This design was run with a modified .lib file in place of the original IHP SG13G2 PDK's. Gate delays, capacitances and power were changed (see the excerpt below), so these are not the results of the original IHP SG13G2. The PDK's .lef, .gds and wire RC files are unchanged.

<file path="config.mk">
export PLATFORM = ihp-sg13g2
export DESIGN_NAME = board_io_conditioner
export DESIGN_NICKNAME = d
export VERILOG_FILES = /design/src/rtl/board_io_pkg.sv /design/src/rtl/btn_debounce.sv /design/src/rtl/board_io_conditioner.sv
export SDC_FILE = /design/constraint.sdc
export NUM_CORES = 1
export LEC_CHECK = 0
export ABC_AREA = 1
export BUFFER_PORTS_ARGS = -buffer_cell sg13g2_buf_4
export CAP_MARGIN = 20
export CORE_ASPECT_RATIO = 0.7
export CORE_MARGIN = 25
export CORE_UTILIZATION = 51
export CTS_CLUSTER_SIZE = 4
export DETAILED_ROUTE_END_ITERATION = 16
export LIB_FILES = /design/modified/sg13g2_stdcell_typ_1p20V_25C.lib
export PLACE_DENSITY = 0.71
export SLEW_MARGIN = 20
export SYNTH_ARGS = -nofsm -noshare
export SYNTH_HDL_FRONTEND = slang
export SYNTH_SLANG_ARGS = --single-unit
</file>
<file path="constraint.sdc">
create_clock -name clk -period 1.7 [get_ports clk]
set_input_delay 0.085 -clock clk [delete_from_list [all_inputs] [get_ports clk]]
set_output_delay 0.085 -clock clk [all_outputs]
set_load 0.01 [all_outputs]
</file>
<file path="src/rtl/board_io_pkg.sv">
// Shared types and default constants for the board input conditioner.
package board_io_pkg;

  typedef enum logic {
    HOLD = 1'b0,
    RUN  = 1'b1
  } rst_state_t;

  localparam int unsigned DEF_SYNC_STAGES     = 2;
  localparam int unsigned DEF_DEBOUNCE_CYCLES = 400000;
  localparam int unsigned DEF_RST_HOLD_CYCLES = 16;

endpackage

</file>
<file path="src/rtl/btn_debounce.sv">
// One button channel: synchroniser, stability counter and registered
// level / press / release outputs.
module btn_debounce
  import board_io_pkg::*;
#(
  parameter int unsigned SYNC_STAGES     = DEF_SYNC_STAGES,
  parameter int unsigned DEBOUNCE_CYCLES = DEF_DEBOUNCE_CYCLES
) (
  input  logic clk,
  input  logic rst,
  input  logic raw_i,
  output logic level_o,
  output logic press_o,
  output logic release_o
);

  localparam int unsigned CNT_W = $clog2(DEBOUNCE_CYCLES + 1);
  localparam logic [CNT_W-1:0] CNT_LAST = CNT_W'(DEBOUNCE_CYCLES - 1);

  logic [SYNC_STAGES-1:0] sync_q, sync_d;
  logic [CNT_W-1:0]       cnt_q, cnt_d;
  logic                   level_q, level_d;
  logic                   press_q, press_d;
  logic                   rel_q, rel_d;
  logic                   synced;

  assign synced = sync_q[SYNC_STAGES-1];

  // Counter restarts whenever the synced input agrees with the accepted level.
  always_comb begin
    sync_d  = {sync_q[SYNC_STAGES-2:0], raw_i};
    cnt_d   = cnt_q;
    level_d = level_q;
    press_d = 1'b0;
    rel_d   = 1'b0;
    if (synced == level_q) begin
      cnt_d = '0;
    end else if (cnt_q == CNT_LAST) begin
      cnt_d   = '0;
      level_d = ~level_q;
      press_d = ~level_q;
      rel_d   = level_q;
    end else begin
      cnt_d = cnt_q + CNT_W'(1);
    end
  end

  always_ff @(posedge clk) begin
    if (rst) begin
      sync_q  <= '0;
      cnt_q   <= '0;
      level_q <= 1'b0;
      press_q <= 1'b0;
      rel_q   <= 1'b0;
    end else begin
      sync_q  <= sync_d;
      cnt_q   <= cnt_d;
      level_q <= level_d;
      press_q <= press_d;
      rel_q   <= rel_d;
    end
  end

  assign level_o   = level_q;
  assign press_o   = press_q;
  assign release_o = rel_q;

endmodule

</file>
<file path="src/rtl/board_io_conditioner.sv">
// Board input front end: debounced buttons plus system reset sequencing
// from block reset, clock-wizard lock and a reset button.
module board_io_conditioner
  import board_io_pkg::*;
#(
  parameter int unsigned N_BTN           = 5,
  parameter int unsigned SYNC_STAGES     = DEF_SYNC_STAGES,
  parameter int unsigned DEBOUNCE_CYCLES = DEF_DEBOUNCE_CYCLES,
  parameter int unsigned RST_HOLD_CYCLES = DEF_RST_HOLD_CYCLES,
  parameter int unsigned BTN_RST_IDX     = 0
) (
  input  logic             clk,
  input  logic             rst,
  input  logic             locked_in,
  input  logic [N_BTN-1:0] btn_raw,
  output logic [N_BTN-1:0] btn_level,
  output logic [N_BTN-1:0] btn_press,
  output logic [N_BTN-1:0] btn_release,
  output logic             sys_rst_out
);

  localparam int unsigned HOLD_W = $clog2(RST_HOLD_CYCLES + 1);
  localparam logic [HOLD_W-1:0] HOLD_LAST = HOLD_W'(RST_HOLD_CYCLES - 1);

  rst_state_t             state_q, state_d;
  logic [HOLD_W-1:0]      hold_cnt_q, hold_cnt_d;
  logic                   sys_rst_q, sys_rst_d;
  logic [SYNC_STAGES-1:0] lock_sync_q;
  logic                   locked_synced;
  logic                   dirty;

  for (genvar g = 0; g < N_BTN; g++) begin : g_btn
    btn_debounce #(
      .SYNC_STAGES    (SYNC_STAGES),
      .DEBOUNCE_CYCLES(DEBOUNCE_CYCLES)
    ) u_btn (
      .clk      (clk),
      .rst      (rst),
      .raw_i    (btn_raw[g]),
      .level_o  (btn_level[g]),
      .press_o  (btn_press[g]),
      .release_o(btn_release[g])
    );
  end

  assign locked_synced = lock_sync_q[SYNC_STAGES-1];
  assign dirty         = rst | ~locked_synced | btn_level[BTN_RST_IDX];

  always_ff @(posedge clk) begin
    if (rst) begin
      lock_sync_q <= '0;
      state_q     <= HOLD;
      hold_cnt_q  <= '0;
      sys_rst_q   <= 1'b1;
    end else begin
      lock_sync_q <= {lock_sync_q[SYNC_STAGES-2:0], locked_in};
      state_q     <= state_d;
      hold_cnt_q  <= hold_cnt_d;
      sys_rst_q   <= sys_rst_d;
    end
  end

  // Any dirty cycle in HOLD restarts the full clean-hold period.
  always_comb begin
    state_d    = state_q;
    hold_cnt_d = hold_cnt_q;
    case (state_q)
      HOLD: begin
        if (dirty) begin
          hold_cnt_d = '0;
        end else if (hold_cnt_q == HOLD_LAST) begin
          state_d    = RUN;
          hold_cnt_d = '0;
        end else begin
          hold_cnt_d = hold_cnt_q + HOLD_W'(1);
        end
      end
      RUN: begin
        if (dirty) begin
          state_d    = HOLD;
          hold_cnt_d = '0;
        end
      end
      default: begin
        state_d    = HOLD;
        hold_cnt_d = '0;
      end
    endcase
  end

  always_comb begin
    sys_rst_d = (state_d == HOLD);
  end

  assign sys_rst_out = sys_rst_q;

endmodule
</file>
<file path="ihp-sg13g2_excerpts/config.mk">
# From ihp-sg13g2/config.mk (excerpt)
# The design's config.mk overrides what is set with ?=.
export DONT_USE_CELLS += \
sg13g2_lgcp_1 \
sg13g2_sighold \
sg13g2_slgcp_1 \
sg13g2_dfrbp_2
export CORE_MARGIN ?= 17.5
export PLACE_DENSITY ?= 0.65
export MIN_ROUTING_LAYER    ?= Metal2
export MAX_ROUTING_LAYER    ?= Metal5
</file>
<file path="ihp-sg13g2_excerpts/tech.lef">
# From ihp-sg13g2/lef/sg13g2_tech.lef (excerpt)
LAYER Metal1
  TYPE ROUTING ;
  DIRECTION HORIZONTAL ;
  PITCH 0.42 ;
  WIDTH 0.16 ;
END Metal1
LAYER Metal2
  TYPE ROUTING ;
  DIRECTION VERTICAL ;
  PITCH 0.48 ;
  WIDTH 0.20 ;
END Metal2
LAYER Metal3
  TYPE ROUTING ;
  DIRECTION HORIZONTAL ;
  PITCH 0.42 ;
  WIDTH 0.20 ;
END Metal3
LAYER Metal4
  TYPE ROUTING ;
  DIRECTION VERTICAL ;
  PITCH 0.48 ;
  WIDTH 0.20 ;
END Metal4
LAYER Metal5
  TYPE ROUTING ;
  DIRECTION HORIZONTAL ;
  PITCH 0.42 ;
  WIDTH 0.20 ;
END Metal5
# From ihp-sg13g2/lef/sg13g2_stdcell.lef (excerpt)
SITE CoreSite
  CLASS CORE ;
  SIZE 0.48 BY 3.78 ;
END CoreSite
</file>
<file path="ihp-sg13g2_excerpts/setRC.tcl">
# From ihp-sg13g2/setRC.tcl (excerpt)
# kohm/um and pF/um, for estimates until the routed wires are extracted.
set_layer_rc -layer Metal2 -resistance 2.53519E-03 -capacitance 1.69121E-04
set_layer_rc -layer Metal3 -resistance 1.54329E-03 -capacitance 1.82832E-04
set_layer_rc -layer Metal4 -resistance 6.31424E-04 -capacitance 1.66454E-04
set_layer_rc -layer Metal5 -resistance 6.84051E-04 -capacitance 8.57431E-05
set_wire_rc -signal -resistance 2.07259E-03 -capacitance 1.73072E-04
set_wire_rc -clock -resistance 2.48603E-03 -capacitance 1.44812E-04
</file>
<file path="ihp-sg13g2_excerpts/modified/cells.lib">
/* Modified .lib (not the original IHP SG13G2 values) */
/* An excerpt, not the whole library; the values are the modified ones that the flow read. It holds,
   for a selection of cell families, the type with the most total area after synthesis (run 1). It
   also covers part of the worst setup path after layout (run 1). Some of that path's arcs have
   their delay table, with only the index points near the path's slews and loads. Further tables are
   examples, with their first few index points only. Everything else is left out. */
/* /design/modified/sg13g2_stdcell_typ_1p20V_25C.lib (modified) */
library (sg13g2_stdcell_typ_1p20V_25C) {
  delay_model : table_lookup;
  capacitive_load_unit (1,pf);
  leakage_power_unit : "1pW";
  time_unit : "1ns";
  voltage_unit : "1V";
  input_threshold_pct_fall : 50;
  input_threshold_pct_rise : 50;
  nom_voltage : 1.2;
  output_threshold_pct_fall : 50;
  output_threshold_pct_rise : 50;
  slew_lower_threshold_pct_fall : 20;
  slew_lower_threshold_pct_rise : 20;
  slew_upper_threshold_pct_fall : 80;
  slew_upper_threshold_pct_rise : 80;
  power_lut_template (POWER_7x7ds1) {
    variable_1 : input_transition_time;
    variable_2 : total_output_net_capacitance;
  }
  lu_table_template (TIMING_DELAY_7x7ds1) {
    variable_1 : input_net_transition;
    variable_2 : total_output_net_capacitance;
  }
  power_lut_template (passive_POWER_7x1ds1) {
    variable_1 : input_transition_time;
  }
  cell (sg13g2_a21oi_1) {
    area : 9.072;
    cell_leakage_power : 76.6996;
    pin (Y) {
      direction : "output";
      function : "!((A1*A2)+B1)";
      max_capacitance : 0.3;
      timing () {
        related_pin : "A1";
        timing_sense : negative_unate;
        timing_type : combinational;
        cell_rise (TIMING_DELAY_7x7ds1) {
          index_1 ("0.0186, 0.0966, 0.174");
          index_2 ("0.001, 0.0234");
          values ( \
            "0.0417501, 0.159046", \
            "0.0646565, 0.187934", \
            "0.0771956, 0.212222" \
          );
        }
      }
    }
    pin (A1) {
      direction : "input";
      capacitance : 0.00301392;
    }
    pin (A2) {
      direction : "input";
      capacitance : 0.00304949;
    }
    pin (B1) {
      direction : "input";
      capacitance : 0.00287829;
    }
  }
  cell (sg13g2_and2_1) {
    area : 9.072;
    cell_leakage_power : 100.455;
    pin (X) {
      direction : "output";
      function : "(A*B)";
      max_capacitance : 0.3;
      timing () {
        related_pin : "A";
        timing_sense : positive_unate;
        timing_type : combinational;
        cell_rise (TIMING_DELAY_7x7ds1) {
          index_1 ("0.0186, 0.0966");
          index_2 ("0.001, 0.0234");
          values ( \
            "0.0649715, 0.13238", \
            "0.0965175, 0.16488" \
          );
        }
      }
    }
    pin (A) {
      direction : "input";
      capacitance : 0.00195777;
    }
    pin (B) {
      direction : "input";
      capacitance : 0.00195281;
    }
  }
  cell (sg13g2_buf_1) {
    area : 7.2576;
    cell_leakage_power : 133.484;
    pin (X) {
      direction : "output";
      function : "A";
      max_capacitance : 0.3;
      timing () {
        related_pin : "A";
        timing_sense : positive_unate;
        timing_type : combinational;
        cell_fall (TIMING_DELAY_7x7ds1) {
          index_1 ("0.0186, 0.0966, 0.174");
          index_2 ("0.001, 0.0234, 0.039");
          values ( \
            "0.0827363, 0.169389, 0.224155", \
            "0.134206, 0.223154, 0.278023", \
            "0.165511, 0.256638, 0.31168" \
          );
        }
      }
    }
    pin (A) {
      direction : "input";
      capacitance : 0.00201442;
    }
  }
  cell (sg13g2_dfrbpq_1) {
    area : 48.9888;
    cell_leakage_power : 663.671;
    pin (Q) {
      direction : "output";
      function : "IQ";
      max_capacitance : 0.3;
    }
    pin (CLK) {
      direction : "input";
      capacitance : 0.00274198;
      internal_power () {
        rise_power (passive_POWER_7x1ds1) {
          index_1 ("0.0186, 0.0966, 0.174");
          values ( \
            "0.013919, 0.0134322, 0.0134655" \
          );
        }
      }
    }
    pin (D) {
      direction : "input";
      capacitance : 0.00140542;
    }
    pin (RESET_B) {
      direction : "input";
      capacitance : 0.00503579;
    }
    ff (IQ,IQN) {
      clear : "RESET_B'";
      clocked_on : "CLK";
      next_state : "D";
    }
  }
  cell (sg13g2_dfrbpq_2) {
    area : 50.8032;
    pin (Q) {
      direction : "output";
      function : "IQ";
      max_capacitance : 0.6;
      timing () {
        related_pin : "CLK";
        timing_sense : non_unate;
        timing_type : rising_edge;
        cell_rise (TIMING_DELAY_7x7ds1) {
          index_1 ("0.0186, 0.0966");
          index_2 ("0.001, 0.0468");
          values ( \
            "0.187576, 0.267954", \
            "0.229631, 0.309999" \
          );
        }
      }
    }
    pin (CLK) {
      direction : "input";
      capacitance : 0.00275127;
    }
    pin (D) {
      direction : "input";
      capacitance : 0.00140905;
    }
    pin (RESET_B) {
      direction : "input";
      capacitance : 0.00507941;
    }
    ff (IQ,IQN) {
      clear : "RESET_B'";
      clocked_on : "CLK";
      next_state : "D";
    }
  }
  cell (sg13g2_inv_1) {
    area : 5.4432;
    cell_leakage_power : 83.1642;
    pin (Y) {
      direction : "output";
      function : "!(A)";
      max_capacitance : 0.3;
      timing () {
        related_pin : "A";
        timing_sense : negative_unate;
        timing_type : combinational;
        cell_rise (TIMING_DELAY_7x7ds1) {
          index_1 ("0.0186, 0.0966");
          index_2 ("0.001, 0.0234, 0.039");
          values ( \
            "0.0228268, 0.0942356, 0.142232", \
            "0.0442151, 0.141391, 0.1913" \
          );
        }
      }
      internal_power () {
        related_pin : "A";
        rise_power (POWER_7x7ds1) {
          index_1 ("0.0186, 0.0966");
          index_2 ("0.001, 0.0234");
          values ( \
            "0.00229274, 0.00294832", \
            "0.00229206, 0.00258338" \
          );
        }
      }
    }
    pin (A) {
      direction : "input";
      capacitance : 0.00217926;
    }
  }
  cell (sg13g2_mux2_1) {
    area : 18.144;
    cell_leakage_power : 280.826;
    pin (X) {
      direction : "output";
      function : "(!S*A0)+(S*A1)";
      max_capacitance : 0.3;
      timing () {
        related_pin : "A0";
        timing_sense : positive_unate;
        timing_type : combinational;
        cell_rise (TIMING_DELAY_7x7ds1) {
          index_1 ("0.0186, 0.0966, 0.174");
          index_2 ("0.001, 0.0234, 0.039");
          values ( \
            "0.118977, 0.225328, 0.292176", \
            "0.172459, 0.279311, 0.346305", \
            "0.208853, 0.31705, 0.384259" \
          );
        }
      }
    }
    pin (A0) {
      direction : "input";
      capacitance : 0.00208541;
    }
    pin (A1) {
      direction : "input";
      capacitance : 0.00216346;
    }
    pin (S) {
      direction : "input";
      capacitance : 0.00378773;
    }
  }
  cell (sg13g2_nand2_1) {
    area : 7.2576;
    cell_leakage_power : 107.244;
    pin (Y) {
      direction : "output";
      function : "!(A*B)";
      max_capacitance : 0.3;
    }
    pin (A) {
      direction : "input";
      capacitance : 0.00242418;
    }
    pin (B) {
      direction : "input";
      capacitance : 0.00250162;
    }
  }
  cell (sg13g2_nand2_2) {
    area : 10.8864;
    pin (Y) {
      direction : "output";
      function : "!(A*B)";
      max_capacitance : 0.6;
      timing () {
        related_pin : "A";
        timing_sense : negative_unate;
        timing_type : combinational;
        cell_fall (TIMING_DELAY_7x7ds1) {
          index_1 ("0.0186, 0.0966, 0.174");
          index_2 ("0.001, 0.0468, 0.078");
          values ( \
            "0.0297021, 0.137481, 0.208634", \
            "0.0520707, 0.181777, 0.253794", \
            "0.0646916, 0.220252, 0.296687" \
          );
        }
      }
    }
    pin (A) {
      direction : "input";
      capacitance : 0.00469696;
    }
    pin (B) {
      direction : "input";
      capacitance : 0.00479903;
    }
  }
  cell (sg13g2_nor2_1) {
    area : 7.2576;
    cell_leakage_power : 109.459;
    pin (Y) {
      direction : "output";
      function : "!(A+B)";
      max_capacitance : 0.3;
      timing () {
        related_pin : "B";
        timing_sense : negative_unate;
        timing_type : combinational;
        cell_fall (TIMING_DELAY_7x7ds1) {
          index_1 ("0.0186, 0.0966, 0.174");
          index_2 ("0.001, 0.0234, 0.039");
          values ( \
            "0.0228162, 0.0766902, 0.112539", \
            "0.0449244, 0.124572, 0.163479", \
            "0.0567253, 0.160323, 0.206116" \
          );
        }
      }
      internal_power () {
        related_pin : "B";
        rise_power (POWER_7x7ds1) {
          index_1 ("0.0186, 0.0966, 0.174");
          index_2 ("0.001, 0.0234, 0.039");
          values ( \
            "0.00309172, 0.00367, 0.00367347", \
            "0.00297626, 0.00331942, 0.00336858", \
            "0.00318954, 0.0032888, 0.00331515" \
          );
        }
      }
    }
    pin (A) {
      direction : "input";
      capacitance : 0.00297987;
    }
    pin (B) {
      direction : "input";
      capacitance : 0.00286068;
    }
  }
  cell (sg13g2_nor2_2) {
    area : 10.8864;
    pin (Y) {
      direction : "output";
      function : "!(A+B)";
      max_capacitance : 0.3;
      timing () {
        related_pin : "B";
        timing_sense : negative_unate;
        timing_type : combinational;
        cell_rise (TIMING_DELAY_7x7ds1) {
          index_1 ("0.0186, 0.0966, 0.174");
          index_2 ("0.001, 0.0234");
          values ( \
            "0.0323033, 0.10329", \
            "0.0536483, 0.138572", \
            "0.0646318, 0.168078" \
          );
        }
      }
    }
    pin (A) {
      direction : "input";
      capacitance : 0.00568725;
    }
    pin (B) {
      direction : "input";
      capacitance : 0.00549223;
    }
  }
  cell (sg13g2_o21ai_1) {
    area : 9.072;
    cell_leakage_power : 119.042;
    pin (Y) {
      direction : "output";
      function : "!((A1+A2)*B1)";
      max_capacitance : 0.3;
      timing () {
        related_pin : "A1";
        timing_sense : negative_unate;
        timing_type : combinational;
        cell_rise (TIMING_DELAY_7x7ds1) {
          index_1 ("0.0186, 0.0966");
          index_2 ("0.001, 0.0234");
          values ( \
            "0.0601573, 0.201264", \
            "0.0858135, 0.230429" \
          );
        }
      }
    }
    pin (A1) {
      direction : "input";
      capacitance : 0.00242752;
    }
    pin (A2) {
      direction : "input";
      capacitance : 0.00240523;
    }
    pin (B1) {
      direction : "input";
      capacitance : 0.00231093;
    }
  }
  cell (sg13g2_tiehi) {
    area : 7.2576;
    cell_leakage_power : 60.9694;
    pin (L_HI) {
      direction : "output";
      function : "1";
    }
  }
  cell (sg13g2_xnor2_1) {
    area : 14.5152;
    cell_leakage_power : 270.726;
    pin (Y) {
      direction : "output";
      function : "!(A^B)";
      max_capacitance : 0.3;
      timing () {
        related_pin : "A";
        timing_sense : non_unate;
        timing_type : combinational;
        cell_rise (TIMING_DELAY_7x7ds1) {
          index_1 ("0.0186, 0.0966, 0.174");
          index_2 ("0.001, 0.0234, 0.039");
          values ( \
            "0.0592917, 0.203192, 0.301218", \
            "0.0893122, 0.238255, 0.336678", \
            "0.107961, 0.26854, 0.367813" \
          );
        }
      }
    }
    pin (A) {
      direction : "input";
      capacitance : 0.00449743;
    }
    pin (B) {
      direction : "input";
      capacitance : 0.00407065;
    }
  }
}
</file>
# results with the modified .lib
Yosys cells after proc, flatten, opt, wreduce, memory -nomap -nowiden
Index checks and enable logic that the tools add are counted.
Cells by class
  shifts and indexed selects: 0
  multiply operators: 0
  mux-type cells: 8
  $lt $le $gt $ge: 0
  div/mod/pow operators: 0
  add/subtract/negate cells: 6
  bitwise operators: 20
  equal/unequal tests: 12
  reductions and logical operators: 15
Operators by type and width (count)
  19-bit by 1-bit adder with 19-bit output, second input constant: 5
  19-bit equality test, second input constant: 5
  3-bit OR reduction: 10
  1-bit NOT: 18
  5-bit 2-to-1 mux: 3
  5-bit case mux with 2 select lines: 1
  2-bit AND reduction: 5
  5-bit by 1-bit adder with 5-bit output, second input constant: 1
  1-bit equality test: 5
  5-bit by 4-bit equality test with 1-bit output, second input constant: 1
  1-bit 2-to-1 mux: 3
  2-bit by 1-bit != test with 1-bit output, second input constant: 1
  1-bit bitwise OR: 2
  1-bit case mux with 2 select lines: 1
Word-level totals
  memory bits (writable): 0
  output and inout port bits: 16
  memory bits (read-only): 0
  latch bits: 0
  memories: 0
  logic and storage cells: 90
  input port bits: 8
  register bits after elaboration: 129

Longest topological paths before layout
Gate-level depths: netlist (run 1).
  depth after elaboration: 6
  gate-level depth with buffers: 13
  depth with buffers taken out: 13

Hierarchy
From an unflattened synthesis (run 1), not the netlist that was laid out.
Unflattened totals
  cell total of the unflattened synthesis: 629
  area, all modules: 10358.4 um^2
Modules (own cells, without submodules)
  btn_debounce: cells an instance 118, instances 5, area an instance 1930.5 um^2, seq. area each 1175.7 um^2
  board_io_conditioner: cells an instance 39, instances 1, area an instance 705.8 um^2, seq. area each 440.9 um^2

Least setup slack after synthesis (run 1)
No wires, ideal clock.
  kind: reg2reg
  from: register g_btn[2].u_btn.cnt_q[0]
  to: register g_btn[2].u_btn.cnt_q[18]
  slack: 0.170 ns
  clock period less this slack: 1.530 ns
  setup time: 0.139 ns
  buffers on the path: 0
  arrival time: 1.391 ns
  data required time: 1.561 ns
  cell stages (with the launch flop): 11
  path through: dfrbpq_1 > nand2_2 > nor3_2 > nand4_1 > nor3_2 > nand4_1 > nor2_2 > nand3_1 > nor2b_2 > nand4_1 > a21oi_1
Between the ends
  word-level cells in the longest chain between the ends: 2
  elaborated cells between the ends (all ways): 3
  classes of those cells: add/sub (1); eq/ne (1); reduce/logical (1)
RTL lines
  start, declared: RTL line btn_debounce.sv:21  | logic [CNT_W-1:0] cnt_q, cnt_d;
  start signal, assigned: RTL line btn_debounce.sv:57  | cnt_q <= cnt_d;
  parallel branches: the longest is 2 deep, another holds 19-bit by 1-bit adder with 19-bit output
Several ways; the timed one is not identified.
A chain may end at the register's enable or synchronous reset.

Final worst setup path (run 1)
  from: register g_btn[1].u_btn.cnt_q[0]
  to: register g_btn[1].u_btn.cnt_q[3]
Between the ends
  word-level cells in the longest chain between the ends: 2
  elaborated cells between the ends (all ways): 3
  classes of those cells: add/sub (1); eq/ne (1); reduce/logical (1)
RTL lines (RTL line)
  start, declared: btn_debounce.sv:21
  start signal, assigned: btn_debounce.sv:57
  parallel branches: the longest is 2 deep, another holds 19-bit by 1-bit adder with 19-bit output
Several ways; the timed one is not identified.

Use of the excerpt's cells after synthesis (run 1)
Instances and area
  dfrbpq_1: count 129, area 6319.6 um^2
  nor2_1: count 120, area 870.9 um^2
  inv_1: count 102, area 555.2 um^2
  nand2_1: count 40, area 290.3 um^2
  buf_1: count 21, area 152.4 um^2
  a21oi_1: count 16, area 145.2 um^2
  xnor2_1: count 8, area 116.1 um^2
  nand2_2: count 6, area 65.3 um^2
  o21ai_1: count 5, area 45.4 um^2
  nor2_2: count 2, area 21.8 um^2
  and2_1: count 2, area 18.1 um^2
  mux2_1: count 1, area 18.1 um^2
  tiehi: count 1, area 7.3 um^2
  other types (12): count 187, area 1892.4 um^2
  total: count 640, area 10518.1 um^2

Slew, load and delay along the final worst setup path (run 1)
With extracted wires. A load is pins plus wire; the timer also models wire resistance, so a delay can differ from the table's value at that load.
Start of the path
  kind: reg2reg
  clock arrival at the launching flip-flop: 0.5896 ns
Arc by arc
  dfrbpq_2: pins CLK->Q, transitions rise->rise, input wire delay 0.0000 ns, input slew 0.0411 ns, fanout 3, output load 0.0130 pF, arc delay 0.2206 ns, arrival at the output 0.8102 ns
  nand2_2: pins A->Y, transitions rise->fall, input wire delay 0.0001 ns, input slew 0.0447 ns, fanout 3, output load 0.0148 pF, arc delay 0.0718 ns, arrival at the output 0.8822 ns
  buf_1: pins A->X, transitions fall->fall, input wire delay 0.0002 ns, input slew 0.0619 ns, fanout 1, output load 0.0035 pF, arc delay 0.1210 ns, arrival at the output 1.0033 ns
  buf_1: pins A->X, transitions fall->fall, input wire delay 0.0000 ns, input slew 0.0351 ns, fanout 1, output load 0.0080 pF, arc delay 0.1208 ns, arrival at the output 1.1242 ns
  buf_1: pins A->X, transitions fall->fall, input wire delay 0.0002 ns, input slew 0.0535 ns, fanout 1, output load 0.0076 pF, arc delay 0.1317 ns, arrival at the output 1.2560 ns
  buf_1: pins A->X, transitions fall->fall, input wire delay 0.0001 ns, input slew 0.0526 ns, fanout 1, output load 0.0029 pF, arc delay 0.1126 ns, arrival at the output 1.3687 ns
  buf_1: pins A->X, transitions fall->fall, input wire delay 0.0000 ns, input slew 0.0323 ns, fanout 1, output load 0.0072 pF, arc delay 0.1159 ns, arrival at the output 1.4846 ns
  buf_1: pins A->X, transitions fall->fall, input wire delay 0.0001 ns, input slew 0.0498 ns, fanout 1, output load 0.0038 pF, arc delay 0.1144 ns, arrival at the output 1.5991 ns
  buf_1: pins A->X, transitions fall->fall, input wire delay 0.0000 ns, input slew 0.0360 ns, fanout 1, output load 0.0029 pF, arc delay 0.1017 ns, arrival at the output 1.7008 ns
  buf_1: pins A->X, transitions fall->fall, input wire delay 0.0000 ns, input slew 0.0315 ns, fanout 1, output load 0.0033 pF, arc delay 0.1001 ns, arrival at the output 1.8010 ns
  buf_1: pins A->X, transitions fall->fall, input wire delay 0.0000 ns, input slew 0.0328 ns, fanout 1, output load 0.0025 pF, arc delay 0.0980 ns, arrival at the output 1.8990 ns
  buf_1: pins A->X, transitions fall->fall, input wire delay 0.0000 ns, input slew 0.0296 ns, fanout 1, output load 0.0065 pF, arc delay 0.1114 ns, arrival at the output 2.0104 ns
  nor2_2: pins B->Y, transitions fall->rise, input wire delay 0.0001 ns, input slew 0.0465 ns, fanout 2, output load 0.0135 pF, arc delay 0.0824 ns, arrival at the output 2.0928 ns
  nor2_1: pins B->Y, transitions rise->fall, input wire delay 0.0001 ns, input slew 0.0776 ns, fanout 1, output load 0.0066 pF, arc delay 0.0580 ns, arrival at the output 2.1509 ns
  nor3_1: pins B->Y, transitions fall->rise, input wire delay 0.0001 ns, input slew 0.0401 ns, fanout 1, output load 0.0025 pF, arc delay 0.0957 ns, arrival at the output 2.2467 ns
End of the path
  arrival time: 2.2467 ns
  data required time: 2.1397 ns
  slack: -0.1070 ns

# results with the modified .lib
==> results_dict.tcl, run 1 <==
set metrics [dict create \
    status "finished, violations left" \
    violations "max-fanout violations, negative setup slack" \
    worst_slack_ps -107.0 \
    root_buffer "buf_8" \
    die_w_um 221.6 \
    final_nets 901 \
    crit_type "flop to flop" \
    multi_input_area_sq_um 3502 \
    p_per_area_nw_per_um2 737.5 \
    dp_hpwl_um 10990 \
    synth_seq_cells 129 \
    diodes 0 \
    grt.overflow.total 0 \
    cts_buffers 49 \
    final_util 0.6984 \
    cts.sinks 129 \
    crit_path_start_kind "flop" \
    routedWlPerCell_um 17.85 \
    fillerInstances 897 \
    critPathArrivalTime_ps 2250 \
    cp-end-kind "flop" \
    grt_antenna_before_repair 0 \
    syn_area_sq_um 10520 \
    core_region_area_sq_um 20020 \
    final_max_slew_viol_count 0 \
    final_layout_size_suffix_gt1_frac 0.1547 \
    place_area_sq_um 11820 \
    relSlewSlack 0.8816 \
    dr.pass1.iters 5 \
    drv_fanout 1 \
    grtUsageTotal 0.05745 \
    fin_crit_sh 1.063 \
    syn_area_per_cell_sq_um 16.43 \
    drcViolationCount 0 \
    vias 4502 \
    place_congestion 0.4844 \
    top_usage_layer "Metal2" \
    crit_fanout 3 \
    worst_pin_slew_ps 296.8 \
    cts_buffer_depth 3 \
    fmax_ghz 0.5534 \
    hold_ws_ps 282.9 \
    cts_tree "done" \
    required_ps 2140 \
    clock_latency_ps 590 \
    routed_via_density 5.047 \
    rows 31 \
    die_h_um 170.2 \
    regArea_sq_um 6336 \
    grt_pass1_vias 4526 \
    irDropWorstVdd_v 0.02788 \
    ys_seq_area_frac 0.6008 \
    tap_cells 0 \
    design_area_sq_um 13990 \
    ant_nets 0 \
    routed_wl_um 15920 \
    yosysWarnings 1 \
    use_metal2 0.1470 \
    leakage_nw 531.0 \
    maxCapViolCount 0 \
    start_util 0.5253 \
    ys_types 25 \
    hp-class "flop to flop" \
    drtIter0Drc 190 \
    clock_skew_ps 7.192 \
    gr-usage-metal4 0.0005905 \
    rsz0062_at_grt "yes" \
    area_growth_pct 32.97 \
    finalSetupViolations 9 \
    htree_levels 5 \
    postSynthCellCount 640 \
    dp_slack_ps 1.245 \
    min_period_ps 1807 \
    grt_pass1_wl_um 25600 \
    timing.final.hold_violations 0 \
    die_area_sq_um 37710 \
    clk_pin_slew_ps 40 \
    use_metal3 0.08864 \
    grt_max_degree 17 \
    io_buffers 23 \
    ios 24 \
]
synthesized netlist by cell type:
library cell	n	area share
dfrbpq_1	129	0.60
nor2_1	120	0.083
inv_1	102	0.053
nor3_1	96	0.083
nand2_1	40	0.028
nand4_1	23	0.024
buf_1	21	0.014
a21oi_1	16	0.014
nand3_1	14	0.012
nor2b_1	14	0.012
nor3_2	12	0.019
buf_2	8	0.0069
xnor2_1	8	0.011
nand2_2	6	0.0062
nor4_1	5	0.0052
o21ai_1	5	0.0043
nor2b_2	4	0.0048
xor2_1	4	0.0055
a21o_1	3	0.0036
nand3b_1	3	0.0036
and2_1	2	0.0017
nor2_2	2	0.0021
mux2_1	1	0.0017
nand2b_1	1	0.00086
tiehi	1	0.00069
registers in the layout, indices dropped and copies added (netlist names), 2 cells and up:
name and cells:
g_btn.u_btn.cnt_q 95, g_btn.u_btn.level_o 5, g_btn.u_btn.press_o 5, g_btn.u_btn.release_o 5
g_btn.u_btn.sync_q 10, hold_cnt_q 5, lock_sync_q 2
layer usage:
metal	wire [um]	vias to the layer above
Metal1	-	2527
Metal5	0	-
Metal4	250	0
Metal3	6514	62
Metal2	9156	1913
logic make-up after synthesis:
kind of cell | Yosys count | share of synthesized area
AND/OR/NAND/NOR | 342 | 0.2843
AO/OA/AOI/OAI | 24 | 0.02174
flip-flops | 129 | 0.6008
buffers and inverters | 131 | 0.07418
other | 1 | 0.0006900
multiplexers | 1 | 0.001725
XOR/XNOR | 12 | 0.01656
cell usage in the layout (no fill, tap or decap), types with 6 or more instances in the layout:
| master | count |
|---|---|
| buf_4 | 24 |
| nand4_1 | 23 |
| tiehi | 129 |
| a21oi_1 | 16 |
| buf_1 | 56 |
| nor2_2 | 6 |
| nor2b_1 | 13 |
| nor3_1 | 88 |
| buf_8 | 39 |
| inv_1 | 99 |
| nand3_1 | 14 |
| buf_16 | 16 |
| dlygate4sd3_1 | 12 |
| nor2_1 | 116 |
| nand2_2 | 10 |
| nand2_1 | 36 |
| nor3_2 | 20 |
| buf_2 | 6 |
| xnor2_1 | 8 |
| dfrbpq_2 | 9 |
| dfrbpq_1 | 120 |
where the power goes:
part | internal, W | switching [W] | total [W]
clock network | 0.00398 | 0.00103 | 0.00501
registers | 0.00518 | 0.00000577 | 0.00519
logic | 0.0000607 | 0.0000603 | 0.000121
timing repair:
action | 4_1_cts | 5_1_grt
setup buffers | 2 | 39
hold buffers | 12 | 0
setup endpoints to repair | 3 | 66
resized for setup | 2 | 38
hold endpoints to repair | 17 | 0
pin swaps | 3 | 29
worst max-delay path: stages (launching register included):
cell and delay [ps]:
dfrbpq_2 220, nand2_2 70, buf_1 120, buf_1 120
buf_1 130, buf_1 110, buf_1 120, buf_1 110
buf_1 100, buf_1 100, buf_1 100, buf_1 110
nor2_2 80, nor2_1 60, nor3_1 100
worst paths after layout:
check / from / end / slack, ps / depth (start not counted)
max reg2reg: g_btn[1].u_btn.cnt_q[0] / g_btn[1].u_btn.cnt_q[3] / -110 / 14
min: g_btn[4].u_btn.sync_q[0] / g_btn[4].u_btn.sync_q[1] / 280 / 1
min reg2reg: g_btn[4].u_btn.sync_q[0] / g_btn[4].u_btn.sync_q[1] / 280 / 1
max: g_btn[1].u_btn.cnt_q[0] / g_btn[1].u_btn.cnt_q[3] / -110 / 14
stage by stage:
stage	instances	total power [W]	setup TNS, ps
finish	892	0.01031	-266.4
global route	892	0.01054	-3612
global placement	791	0.005331	0
CTS	855	0.01035	0
detailed placement	791	0.005333	0
floorplan	768	0.005306	0
layout make-up:
| type | count | area share |
|---|---|---|
| multi-input cells | 379 | 0.2504 |
| flip-flops and latches | 129 | 0.4530 |
| inverters | 102 | 0.04009 |
| clock buffers | 50 | 0.1086 |
| tie cells | 129 | 0.06694 |
| repair buffers | 103 | 0.08096 |
No activity file was read; power rests on OpenSTA's default activity.
==> run 2, diff against run 1 <==
--- a/config.mk
+++ b/config.mk
@@ -8,7 +8,7 @@
 export ABC_AREA = 1
 export BUFFER_PORTS_ARGS = -buffer_cell sg13g2_buf_4
 export CAP_MARGIN = 20
-export CORE_ASPECT_RATIO = 0.7
+export CORE_ASPECT_RATIO = 0.75
 export CORE_MARGIN = 25
 export CORE_UTILIZATION = 51
 export CTS_CLUSTER_SIZE = 4
# results with the modified .lib
==> run 2 against run 1 <==
The run ends with max-fanout violations unresolved. Total power about the same. Clock skew grew 1.9 ps. Sequential share of layout area rose by 0.24 points. Critical path type unchanged. Highest routed layer unchanged.
==> results_dict.tcl, run 2 (synthesis results as in run 1) <==
set metrics [dict create \
    grt_antenna_before_repair 0 \
    clock_latency_ps 590 \
    drtIter0Drc 198 \
    dr.pass1.iters 4 \
    place_congestion 0.4770 \
    fin_crit_sh 0.9693 \
    cts_tree "done" \
    violations "max-fanout violations" \
    io_buffers 23 \
    start_util 0.5266 \
    vias 4481 \
    min_period_ps 1648 \
    numPlacedInstances 792 \
    final_layout_size_suffix_gt1_frac 0.1477 \
    crit_chain "nand2_2 -> nor3_2 -> nand4_1 -> nor3_2 -> nand4_1 -> nor2_1 -> nand3_1 -> nor2b_2 -> nand4_1 -> a21oi_1" \
    final-instance-count-excl-fill 887 \
    routed_wl_um 15830 \
    drv_fanout 1 \
    cts_buffer_depth 3 \
    dp_hpwl_um 10940 \
    grtUsageTotal 0.05792 \
    irDropWorstVdd_v 0.01087 \
    die_h_um 174.4 \
    crit_path_start_kind "flop" \
    leakage_nw 531.0 \
    finalSetupViolations 0 \
    regMostFlops "g_btn.u_btn.cnt_q" \
    hp-class "flop to flop" \
    slowest_stage "dfrbpq_2" \
    largest_register_ffs 95 \
    path_common_cell "nand4_1" \
    p_per_area_nw_per_um2 741.9 \
    r2r_start "g_btn[0].u_btn.cnt_q[0]" \
    core_region_area_sq_um 19970 \
    fillerInstances 909 \
    crit_type "flop to flop" \
    design_area_sq_um 13910 \
    clk_pin_slew_ps 40 \
    drcViolationCount 0 \
    die_w_um 215.8 \
    diodes 0 \
    rows 32 \
    hold_depth 1 \
    routed_via_density 5.052 \
    slowest_delay_ps 220 \
    grt.overflow.total 0 \
    ant_nets 0 \
    top_regs "g_btn.u_btn.cnt_q x95, g_btn.u_btn.sync_q x10" \
    crit_fanout 3 \
    cts.sinks 129 \
    die_area_sq_um 37630 \
    worst_pin_slew_ps 325.2 \
    setup_tns_ps 0 \
    fmax_ghz 0.6068 \
    routedWlPerCell_um 17.85 \
    status "finished, violations left" \
    mostFrequentLayoutCell "tiehi" \
    tap_cells 0 \
    min-delay-start "g_btn[4].u_btn.sync_q[0]" \
    crit_start "g_btn[0].u_btn.cnt_q[0]" \
    area_growth_pct 32.28 \
    critPathArrivalTime_ps 2080 \
    reg2regPathDepth 10 \
    cts_buffers 49 \
    place_area_sq_um 11830 \
    rsz0062_at_grt "yes" \
    root_buffer "buf_8" \
    cp-end-kind "flop" \
    grt_max_degree 17 \
    clock_skew_ps 9.053 \
    ios 24 \
    final_cell_mix "tiehi, nor2_1, dfrbpq_1, inv_1, nor3_1" \
    timing.final.hold_violations 0 \
    htree_levels 5 \
    grt_pass1_vias 4509 \
    grt_pass1_wl_um 25990 \
    relSlewSlack 0.8703 \
    final_nets 896 \
    maxCapViolCount 0 \
    required_ps 2140 \
    final_max_slew_viol_count 0 \
    p_total_w 0.01032 \
]
run 2: cell count changes in the layout (fill, tap and decap cells not counted), moves of 2 or more:
cell | previous run | this run
nor2_1 | 116 | 120
buf_1 | 56 | 51
dlygate4sd3_1 | 12 | 10
inv_2 | 3 | 1
buf_4 | 24 | 26
nor3_2 | 20 | 16
nor3_1 | 88 | 92
nor2_2 | 6 | 2
inv_1 | 99 | 101
run 2: where the power goes:
group	internal, W	total (W)	switching, W
registers	0.00518	0.00519	0.00000557
logic	0.0000597	0.000121	0.0000608
clock network	0.00398	0.00502	0.00104
total	0.00922	0.0103	0.00111
run 2: timing repair:
action,in CTS,in global routing
resized for setup,4,32
setup buffers,1,35
hold buffers,10,0
endpoints found under the setup margin,11,70
hold endpoints to repair,15,0
pin swaps,1,20
run 2: worst paths after layout:
| kind | end | slack [ps] |
|---|---|---|
| worst max-delay path | g_btn[0].u_btn.cnt_q[18] | 50 |
| worst min-delay path | g_btn[4].u_btn.sync_q[1] | 280 |
| worst max register to register | g_btn[0].u_btn.cnt_q[18] | 50 |
| worst min register to register | g_btn[4].u_btn.sync_q[1] | 280 |
run 2: critical path: cells and delay by family, from the launching register on:
family | cells | cell delay [ps]
AOI/OAI and AO/OA | 1 | 80
DFF | 1 | 220
and+or+nand+nor | 9 | 1200
run 2: area by class of cell:
type	instances	area [sq um]	area share
clock buffers	50	1519	0.1092
inverters	102	557.0	0.04004
multi-input cells	379	3458	0.2486
flip-flops and latches	129	6336	0.4554
tie cells	129	936.2	0.06729
repair buffers	98	1107	0.07955
run 2: metal layers:
metal | track usage | wire length, um | up-vias
Metal1 | - | - | 2517
Metal2 | 0.1497 | 9352 | 1924
Metal3 | 0.08798 | 6334 | 40
Metal4 | 0 | 142 | 0
Metal5 | 0 | 0 | -
run 2: metrics by stage:
stage                     setup slack (ps)    util  hold slack [ps]
final                                52.14  0.6966            284.4
after CTS                            22.11  0.6780            280.7
after global placement               104.9  0.5917            277.5
after detailed placement            -44.76  0.5924            278.8
after global routing                -150.0  0.6966            266.6
after floorplan                      170.0       -            182.0
==> run 3, diff against run 2 <==
--- a/config.mk
+++ b/config.mk
@@ -15,6 +15,7 @@
 export DETAILED_ROUTE_END_ITERATION = 16
 export LIB_FILES = /design/modified/sg13g2_stdcell_typ_1p20V_25C.lib
 export PLACE_DENSITY = 0.71
+export RECOVER_POWER = 25
 export SLEW_MARGIN = 20
 export SYNTH_ARGS = -nofsm -noshare
 export SYNTH_HDL_FRONTEND = slang
# results with the modified .lib
==> run 3 against run 2 <==
The run still ends with max-fanout violations unresolved. Flip-flop and latch count unchanged. Critical path depth unchanged. Wire length increased by 0.15%. Final cell count unchanged. Hold slack about the same. Setup slack got worse by 2.7 ps. Sequential power about the same. Die area unchanged. Global-route usage unchanged. Fmax decreased by 0.16%. Clock power about the same. Via count decreased by 0.40%. Critical endpoint is now g_btn[4].u_btn.cnt_q[18]. Highest routed layer unchanged.
==> results_dict.tcl, run 3 (synthesis results as in run 1) <==
set metrics [dict create \
    hold_ws_ps 283.9 \
    diodes 0 \
    cp-end-kind "flop" \
    clock_latency_ps 600 \
    dr.pass1.iters 4 \
    routedWlPerCell_um 17.87 \
    min_period_ps 1651 \
    relSlewSlack 0.8699 \
    grt_antenna_before_repair 0 \
    routed_wl_um 15850 \
    start_util 0.5266 \
    area_growth_pct 31.86 \
    drtIter0Drc 172 \
    rsz0062_at_grt "yes" \
    drv_fanout 1 \
    crit_path_start_kind "flop" \
    worst_slack_ps 49.45 \
    grtUsageTotal 0.05792 \
    p_per_area_nw_per_um2 744.4 \
    finalSetupViolations 0 \
    vias 4463 \
    drcViolationCount 0 \
    cts_tree "done" \
    crit_fanout 3 \
    grt_pass1_wl_um 25990 \
    fillerInstances 909 \
    final_nets 896 \
    regMostFlops "g_btn.u_btn.cnt_q" \
    tap_cells 0 \
    crit_type "flop to flop" \
    violations "max-fanout violations" \
    rows 32 \
    cts.sinks 129 \
    place_congestion 0.4770 \
    die_h_um 174.4 \
    final_cell_mix "tiehi, nor2_1, dfrbpq_1, inv_1, nor3_1" \
    final_layout_size_suffix_gt1_frac 0.1297 \
    core_region_area_sq_um 19970 \
    grt_max_degree 17 \
    root_buffer "buf_8" \
    maxCapViolCount 0 \
    dp_slack_ps -44.76 \
    die_area_sq_um 37630 \
    largest_register_ffs 95 \
    clock_skew_ps 8.683 \
    grt.overflow.total 0 \
    final_max_slew_viol_count 0 \
    r2r_setup_slack_ps 50 \
    die_w_um 215.8 \
    htree_levels 5 \
    irDropWorstVdd_v 0.01092 \
    worst_pin_slew_ps 326.2 \
    fmax_ghz 0.6059 \
    setup_tns_ps 0 \
    ant_nets 0 \
    io_buffers 23 \
    critPathArrivalTime_ps 2100 \
    ios 24 \
    cts_buffer_depth 3 \
    grt_pass1_vias 4509 \
    mostFrequentLayoutCell "tiehi" \
    hp-class "flop to flop" \
    timing.final.hold_violations 0 \
    dp_hpwl_um 10940 \
    cts_buffers 49 \
    routed_via_density 5.032 \
    multi_input_area_sq_um 3458 \
    required_ps 2150 \
    fin_crit_sh 0.9709 \
    clk_pin_slew_ps 40 \
    status "finished, violations left" \
    top_regs "g_btn.u_btn.cnt_q x95, g_btn.u_btn.sync_q x10" \
    leakage_nw 530.8 \
    regArea_sq_um 6336 \
]
-- run 3: cell count changes in the layout (fill, tap and decap cells not counted), sizes merged --
| cell | before | now |
|---|---|---|
| buf | 138 | 128 |
| dlygate4sd2 | 0 | 10 |
-- run 3: timing repair --
item	in CTS	in global routing
setup buffers	1	35
gates resized for setup	4	32
pin swaps	1	20
hold buffers	10	0
endpoints found under the setup margin	11	70
endpoints found under the hold margin	15	0
-- run 3: through the flow --
stage,instance area (sq um),std cells,total power [W],utilization
2_1_floorplan,11450,768,0.005306,-
3_3_place_gp,11820,790,0.005330,0.5917
3_5_place_dp,11830,792,0.005333,0.5924
4_1_cts,13540,853,0.01035,0.6780
5_1_grt,13870,887,0.01055,0.6944
6_report,13870,887,0.01032,0.6944
-- run 3: where the power goes --
group	switching, W	internal (W)
clock	0.00104	0.00398
combinational	0.0000606	0.0000588
sequential	0.00000560	0.00518
total	0.00111	0.00922
-- run 3: area by class of cell --
type / instances / area share
sequential: 129 / 0.4568
multi-input combinational: 379 / 0.2493
clock buffer: 50 / 0.1095
timing repair buffer: 98 / 0.07666
tie: 129 / 0.06750
inverter: 102 / 0.04016
-- run 3: path summary, 6_finish.rpt --
kind	from	end	cells after the start
worst max-delay path	g_btn[4].u_btn.cnt_q[1]	g_btn[4].u_btn.cnt_q[18]	10
worst min-delay path	g_btn[4].u_btn.sync_q[0]	g_btn[4].u_btn.sync_q[1]	1
worst max register to register	g_btn[4].u_btn.cnt_q[1]	g_btn[4].u_btn.cnt_q[18]	10
worst min register to register	g_btn[4].u_btn.sync_q[0]	g_btn[4].u_btn.sync_q[1]	1
-- run 3: metal layers --
layer | part of all wire | track usage | routed length [um]
Metal2 | 0.59 | 0.1497 | 9362
Metal3 | 0.40 | 0.08798 | 6347
Metal4 | 0.0090 | 0 | 143
Metal5 | 0 | 0 | 0
-- run 3: critical path, stage by stage (launching register included) --
cell and delay, ps:
dfrbpq_2 210, nand2_2 70, nor3_2 80, nand4_1 170
nor3_2 120, nand4_1 220, nor2_2 90, nand3_1 200
nor3_2 130, nand3_1 110, a21oi_1 100
